===== src/rtl/fifo_pkg.sv =====
// Shared definitions for the single-clock byte FIFO and its downstream word packer.
package fifo_pkg;

   localparam int unsigned FIFO_DW    = 8;
   localparam int unsigned FIFO_DEPTH = 64;

   typedef enum logic {
      ACC  = 1'b0,
      FULL = 1'b1
   } pack_state_t;

   // Ceiling log2, usable in constant expressions.
   function automatic int unsigned clog2(input int unsigned v);
      int unsigned r;
      r = 0;
      for (int unsigned i = 0; i < 32; i++) begin
         if ((64'd1 << i) < 64'(v)) r = i + 1;
      end
      return r;
   endfunction

endpackage


===== src/rtl/fifo_word_packer_if.sv =====
// Valid/ready word bus carrying packed words and their valid byte count.
interface fifo_word_packer_if
   import fifo_pkg::*;
#(
   parameter int unsigned WORD_BYTES = 4
);
   localparam int unsigned BW = clog2(WORD_BYTES + 1);

   logic                    m_valid;
   logic                    m_ready;
   logic [8*WORD_BYTES-1:0] m_data;
   logic [BW-1:0]           m_bytes;

   modport master (output m_valid, output m_data, output m_bytes, input m_ready);
   modport slave  (input m_valid, input m_data, input m_bytes, output m_ready);
endinterface


===== src/rtl/fifo_idle_timer.sv =====
// Idle counter that raises a sticky expired flag after TIMEOUT_CYCLES counting cycles.
module fifo_idle_timer
   import fifo_pkg::*;
#(
   parameter int unsigned TIMEOUT_CYCLES = 16
) (
   input  logic clk,
   input  logic rst_n,
   input  logic count_en,
   input  logic clear,
   output logic expired
);
   localparam int unsigned CW = clog2(TIMEOUT_CYCLES + 1);

   logic [CW-1:0] cnt;

   // Saturates once expired; only clear restarts it.
   always_ff @(posedge clk or negedge rst_n) begin
      if (!rst_n) begin
         cnt     <= '0;
         expired <= 1'b0;
      end else if (clear) begin
         cnt     <= '0;
         expired <= 1'b0;
      end else if (count_en && !expired) begin
         cnt     <= cnt + CW'(1);
         expired <= (cnt == CW'(TIMEOUT_CYCLES - 1));
      end
   end

endmodule


===== src/rtl/fifo_word_packer.sv =====
// Drains bytes from the FIFO and packs them little-endian into valid/ready words.
// Define PACKER_TIMEOUT_EN to flush partial words after TIMEOUT_CYCLES idle cycles.
module fifo_word_packer
   import fifo_pkg::*;
#(
   parameter int unsigned WORD_BYTES     = 4,
   parameter int unsigned TIMEOUT_CYCLES = 16
) (
   input  logic               clk,
   input  logic               rst_n,
   input  logic               fifo_empty,
   input  logic [FIFO_DW-1:0] fifo_data,
   output logic               fifo_rd_en,
   fifo_word_packer_if.master m
);
   localparam int unsigned BW = clog2(WORD_BYTES + 1);
   localparam int unsigned DW = 8 * WORD_BYTES;

   if (WORD_BYTES < 2 || WORD_BYTES > 8 || TIMEOUT_CYCLES == 0) begin : g_bad_param
      $error("fifo_word_packer: WORD_BYTES must be 2..8 and TIMEOUT_CYCLES nonzero");
   end

   pack_state_t   state;
   logic [BW-1:0] acc_cnt;
   logic [DW-1:0] acc;
   logic          rd_pend;

   logic [DW-1:0] acc_fill;
   logic [BW-1:0] cnt_now;
   logic [BW-1:0] cnt_post;
   logic          out_free;
   logic          word_done;
   logic          xfer_full;
   logic          xfer_part;
   logic          xfer;

`ifdef PACKER_TIMEOUT_EN
   logic timer_expired;

   fifo_idle_timer #(.TIMEOUT_CYCLES(TIMEOUT_CYCLES)) u_idle_timer (
      .clk      (clk),
      .rst_n    (rst_n),
      .count_en (acc_cnt != '0 && acc_cnt < BW'(WORD_BYTES) && !rd_pend && fifo_empty),
      .clear    (fifo_rd_en || rd_pend || xfer || acc_cnt == '0),
      .expired  (timer_expired)
   );
`endif

   // Landing byte, transfer decision, and read issue on the post-transfer count.
   always_comb begin
      acc_fill = acc;
      for (int unsigned k = 0; k < WORD_BYTES; k++) begin
         if (rd_pend && acc_cnt == BW'(k)) acc_fill[8*k +: 8] = fifo_data;
      end
      cnt_now   = acc_cnt + BW'(rd_pend);
      out_free  = !m.m_valid || m.m_ready;
      word_done = (state == FULL) || (cnt_now == BW'(WORD_BYTES));
      xfer_full = out_free && word_done;
`ifdef PACKER_TIMEOUT_EN
      xfer_part = out_free && timer_expired && !rd_pend && (acc_cnt != '0) && !word_done;
`else
      xfer_part = 1'b0;
`endif
      xfer       = xfer_full || xfer_part;
      cnt_post   = xfer ? '0 : cnt_now;
      fifo_rd_en = rst_n && !fifo_empty && (cnt_post < BW'(WORD_BYTES));
   end

   // Accumulator and output register; accumulator is zeroed on transfer so unused bytes read 0.
   always_ff @(posedge clk or negedge rst_n) begin
      if (!rst_n) begin
         state     <= ACC;
         acc       <= '0;
         acc_cnt   <= '0;
         rd_pend   <= 1'b0;
         m.m_valid <= 1'b0;
         m.m_data  <= '0;
         m.m_bytes <= '0;
      end else begin
         rd_pend <= fifo_rd_en;
         acc_cnt <= cnt_post;
         state   <= (cnt_post == BW'(WORD_BYTES)) ? FULL : ACC;
         acc     <= xfer ? '0 : acc_fill;
         if (xfer) begin
            m.m_valid <= 1'b1;
            m.m_data  <= acc_fill;
            m.m_bytes <= xfer_full ? BW'(WORD_BYTES) : acc_cnt;
         end else if (m.m_ready) begin
            m.m_valid <= 1'b0;
         end
      end
   end

endmodule


===== src/flat_wrapper.sv =====
// flat-port wrapper written by rule: the top's interface ports become plain ports
module fifo_word_packer_flat import fifo_pkg::*;
#(
   parameter int unsigned WORD_BYTES     = 4,
   parameter int unsigned TIMEOUT_CYCLES = 16
)
  (clk, rst_n, fifo_empty, fifo_data, fifo_rd_en, m_m_valid, m_m_data, m_m_bytes, m_m_ready);
  fifo_word_packer_if #(.WORD_BYTES(WORD_BYTES)) m_i ();
  input  logic clk;
  input  logic rst_n;
  input  logic fifo_empty;
  input  logic [FIFO_DW-1:0] fifo_data;
  output logic fifo_rd_en;
  output wire logic [$bits(m_i.m_valid)-1:0] m_m_valid;
  output wire logic [$bits(m_i.m_data)-1:0] m_m_data;
  output wire logic [$bits(m_i.m_bytes)-1:0] m_m_bytes;
  input wire logic [$bits(m_i.m_ready)-1:0] m_m_ready;
  assign m_m_valid = m_i.m_valid;
  assign m_m_data = m_i.m_data;
  assign m_m_bytes = m_i.m_bytes;
  assign m_i.m_ready = m_m_ready;
  fifo_word_packer #(.WORD_BYTES(WORD_BYTES), .TIMEOUT_CYCLES(TIMEOUT_CYCLES)) u_core (.clk(clk), .rst_n(rst_n), .fifo_empty(fifo_empty), .fifo_data(fifo_data), .fifo_rd_en(fifo_rd_en), .m(m_i));
endmodule

===== config.mk =====
export PLATFORM = asap7
export DESIGN_NAME = fifo_word_packer_flat
export DESIGN_NICKNAME = d
export VERILOG_FILES = /design/src/rtl/fifo_pkg.sv /design/src/rtl/fifo_word_packer_if.sv /design/src/rtl/fifo_idle_timer.sv /design/src/rtl/fifo_word_packer.sv /design/src/flat_wrapper.sv
export SDC_FILE = /design/constraint.sdc
export NUM_CORES = 1
export LEC_CHECK = 0
export BUFFER_PORTS_ARGS = -buffer_cell BUFx2_ASAP7_75t_R
export CORE_MARGIN = 3
export CORE_UTILIZATION = 49
export CORNER = TC
export CTS_BUF_LIST = BUFx8_ASAP7_75t_R
export DETAILED_ROUTE_END_ITERATION = 10
export PLACE_DENSITY = 0.73
export SLEW_MARGIN = 20
export SYNTH_ARGS = -nofsm -noshare
export SYNTH_HDL_FRONTEND = slang
export SYNTH_HIERARCHICAL = 1
export SYNTH_MINIMUM_KEEP_SIZE = 0
export SYNTH_SLANG_ARGS = --single-unit

===== constraint.sdc =====
# times in ps, capacitances in fF
create_clock -name clk -period 980 [get_ports clk]
set_input_delay 196 -clock clk [delete_from_list [all_inputs] [get_ports clk]]
set_output_delay 196 -clock clk [all_outputs]
set_load 5 [all_outputs]

# == After elaboration in Yosys (flattened, before gate mapping) ==
# Index checks and enable logic that the tools add are counted.
# W data, S select, Z words.
# classes
n_addsub,1
n_lt_le_gt_ge,1
n_eq_ne,5
muxes,9
reduce_logical,13
# op_table
operator,n
$mux W32,1
$mux W8,4
$logic_and A1 B1 Y1,7
$eq A3 B2 Y1 const B,2
$eq A3 B3 Y1 const B,2
$add A3 B1 Y3,1
$eq A3 B1 Y1 const B,1
$logic_not A3 Y1,1
$lt A3 B3 Y1 const B,1
$mux W1,3
$mux W3,1
$logic_not A1 Y1,2
$logic_or A1 B1 Y1,2
$reduce_bool A2 Y1,1
# word_totals
ff_bits,71
inputBits,12
output_inout_bits,37
wordCells,36

# == Logic depth before layout (Yosys ltp) ==
# logic_depth
ltp_word,7
mapped_depth,8
depth_no_buf,5

# == Worst setup path before layout ==
# Ideal clock, no wire load.
# synth_timing
path_type,in2out
start,input m_m_ready
end,output fifo_rd_en
arrival_ps,320.7
t_required_ps,784.0
slack_ps,463.3
stages,6
path_buffers,2
cell_sequence,INVx1 > AO32x1 > BUFx6f > BUFx12f > AND2x4 > NOR3x2
# synth_via
elab_chain_cells,5
# synth_rtl
item,line,rtl
start: declaration,flat_wrapper.sv:17,input wire logic [$bits(m_i.m_ready)-1:0] m_m_ready;
$logic_or A1 B1 Y1,fifo_word_packer.sv:56,out_free = !m.m_valid || m.m_ready;
$logic_and A1 B1 Y1,fifo_word_packer.sv:58,xfer_full = out_free && word_done;
$mux W3,fifo_word_packer.sv:65,cnt_post = xfer ? '0 : cnt_now;
via u_core.cnt_post[2],fifo_word_packer.sv:30,logic [BW-1:0] cnt_post;
$lt A3 B3 Y1,fifo_word_packer.sv:66,fifo_rd_en = rst_n && !fifo_empty && (cnt_post < BW'(WORD_BYTES));
$logic_and A1 B1 Y1,fifo_word_packer.sv:66,
end: declaration,flat_wrapper.sv:13,output logic fifo_rd_en;
# The timed path passes the listed nets, and every way through them passes these cells.

# == Worst setup path in the final report ==
# layout_timing
start,register u_core.rd_pend
end,output fifo_rd_en
# layout_via
elab_chain_cells,7
# layout_rtl
item,line,rtl
start: declaration,fifo_word_packer.sv:26,logic rd_pend;
start signal: assignment,fifo_word_packer.sv:80,rd_pend <= fifo_rd_en;
$add A3 B1 Y3 *,fifo_word_packer.sv:55,cnt_now = acc_cnt + BW'(rd_pend);
$eq A3 B3 Y1,fifo_word_packer.sv:57,word_done = (state == FULL) || (cnt_now == BW'(WORD_BYTES));
$logic_or A1 B1 Y1,fifo_word_packer.sv:57,
$logic_and A1 B1 Y1,fifo_word_packer.sv:58,
$mux W3 *,fifo_word_packer.sv:65,
via u_core.cnt_post[2],fifo_word_packer.sv:30,
$lt A3 B3 Y1 *,fifo_word_packer.sv:66,
$logic_and A1 B1 Y1 *,fifo_word_packer.sv:66,
# Mark *: on every way through the listed nets, which the timed path passes. The rest lies on a longest branch.

==> metrics.yaml <==
outcome: "completed"
grt.overflow.total: 0
rsz0062_at_grt: "false"
cp_data_arrival_time_ps: 436
cts_sinks: 71
drc_errors: 0
syn-instance-count: 313
end_kind: "output pin"
netlist.area_leader.share_pct: 55.7
cts_resized: 0
viasPerCell: 5.87
yosysWarnings: 33
portBuffers: 46
p_switching_mw: 0.169
leakage_nw: 34.6
p_sw_share_pct: 36.2
gp_congestion: 0.529
ctsHtreeMaxLevel: 3
wl_per_cell_um: 1.77
cap_violations: 0
grt_pass1_vias: 2643
fin_area_um2: 57.0
setup_viol: 0
coreArea_um2: 93.4
synthTopCellsByArea: "DFFASRHQNx1 (56%), OA21x2 (14%), NAND2x1 (12%)"
placed_cells: 481
wirelength_um: 878
fin_ws_ps: 348
combPwrFrac_pct: 48.3
slew_headroom_pct: 41.6
peakVddDrop_v: 0.00221
clockRootBuffer: "BUFx8"
start_util_pct: 51.8
powerDensity_nw_per_um2: 8200
fp.dieH_um: 15.9
min_path_type: "reg2reg"
final_nets: 434
instances_no_fill: 497
io_pins: 49
postCtsSetupRepairBufs: 0
yosys_register_bits: 71
synth_flop_cell: "DFFASRHQNx1"
ys_types: 23
area_growth_pct: 17.9
async_flop_share_pct: 100
finClkSkew_ps: 2.78
tightest_slew_ps: 187
cp_max_fo: 35
avgSynthCellArea_um2: 0.154
n_antenna_cell: 0
first_iter_violations: 90
clk_pin_slew_ps: 16
seq_area_frac_synth_pct: 55.7
placed_area_um2: 54.7
drv_slew: 0
postCtsHoldBufs: 0
period_share_pct: 64.5
cts_buffers: 9
firstDrtPassIters: 2
vias: 2917
hpwl_um: 614
start_kind: "flip-flop"
drive_gt1_share_pct: 38.9
synth_largest_area_cell: "DFFASRHQNx1"
rows: 35
chipWidth_um: 15.9
critPathKind: "reg2out"
grt_pass1_wl_um: 1380
sequentialPowerShare_pct: 36.2
power.internal_mw: 0.298
finalHoldViolCount: 0
grt_max_degree: 67
ant_nets: 0
cts_tree: "built"
clk_path_buf_depth: 2
clock_latency_ps: 52
clockPowerShare_pct: 15.5
critPathRequiredTime_ps: 784
min_period_ps: 632
dp_slack_ps: 387
synth_area_um2: 48.3
max_freq_mhz: 1580
die-area_um2: 254
grt_usage_pct: 4.27
fin_hold_ws_ps: 55.8
setup_tns_ps: 0
-- sequential cells by signal (all words and copies together) (netlist names) --
register	count
u_core/acc	32
u_core/m.m_data	32
u_core/acc_cnt	3
u_core/m.m_bytes	1
u_core/m.m_valid	1
u_core/rd_pend	1
u_core/state	1
-- worst max-delay path: stages, from the launching register on --
cell and delay, ps:
DFFASRHQNx1 82, OR4x1 101, AO32x2 104, AND2x4 44, NOR3x2 14, BUFx2 30
-- cell usage in the layout (no fill, tap or decap), drive strengths merged --
| cell type | synthesis | final |
|---|---|---|
| XOR2 | 1 | 1 |
| OR4 | 3 | 3 |
| AND2 | 34 | 34 |
| OA21 | 64 | 64 |
| DFFASRHQN | 71 | 71 |
| AOI211 | 1 | 1 |
| TIELO | 1 | 2 |
| BUF | 21 | 60 |
| AO32 | 1 | 1 |
| AND3 | 2 | 2 |
| OR3 | 3 | 3 |
| XNOR2 | 1 | 1 |
| NAND2 | 66 | 66 |
| TIEHI | 1 | 71 |
| NOR3 | 1 | 1 |
| AO21 | 1 | 1 |
| INV | 40 | 44 |
| OAI21 | 1 | 1 |
-- layout make-up --
class,count,area [µm²]
tie,73,3.19
multi-input combinational,179,17.2
tap,70,2.04
clock buffer,12,2.10
sequential,71,26.9
fill,508,36.4
timing repair buffer,48,3.53
clock inverter,4,0.233
inverter,40,1.78
-- power by group through the flow --
stage                     clock (mW)  combinational [mW]  sequential [mW]
final                         0.0724               0.226            0.169
after global routing          0.0760               0.238            0.172
after CTS                     0.0730               0.228            0.170
after detailed placement           0               0.227            0.171
after global placement             0               0.225            0.171
after floorplan                    0               0.199            0.168
-- worst paths after layout --
kind | end | slack (ps) | startpoint | cells past startpoint
setup / recovery | fifo_rd_en | 348 | u_core/rd_pend | 5
min in group asynchronous | u_core/m.m_data[2] | 153 | rst_n | 1
setup reg to reg | u_core/m.m_data[27] | 497 | u_core/rd_pend | 5
hold reg to reg | u_core/m.m_bytes[2] | 56 | u_core/m.m_bytes[2] | 1
hold / removal | u_core/m.m_bytes[2] | 56 | u_core/m.m_bytes[2] | 1
max in group asynchronous | u_core/m.m_data[9] | 701 | rst_n | 2
-- cells in the mapped netlist (2+ instances only) --
library cell and n:
OR4x1 3, OA21x2 64, BUFx12f 3, BUFx6f 3, AND3x1 2, OR3x1 3, NAND2x1 66, DFFASRHQNx1 71
INVx1 39, BUFx3 4, AND2x2 33, BUFx2 11
-- kinds of logic after synthesis --
logic type	after synthesis	share of synthesized area, %
buffers and inverters	61	8.59
XOR/XNOR	2	0.663
AO/OA/AOI/OAI	68	14.5
AND/OR/NAND/NOR	109	20.4
flip-flops	71	55.7
other	2	0.181
-- per-stage QoR --
| stage | utilization, % | total power [mW] |
|---|---|---|
| floorplan | - | 0.368 |
| global placement | 58.5 | 0.396 |
| detailed placement | 58.5 | 0.398 |
| CTS | 61.0 | 0.471 |
| global route | 61.0 | 0.486 |
| finish | 61.0 | 0.467 |
-- layer usage --
metal	GRT usage, %	up-vias	wire, µm
M7	0	-	0
M6	0	0	0
M5	1.83	0	48
M4	2.10	37	96
M3	7.52	155	383
M2	9.63	1618	350
M1	-	1107	-
Note: power is estimated with default switching activity, not from simulation.
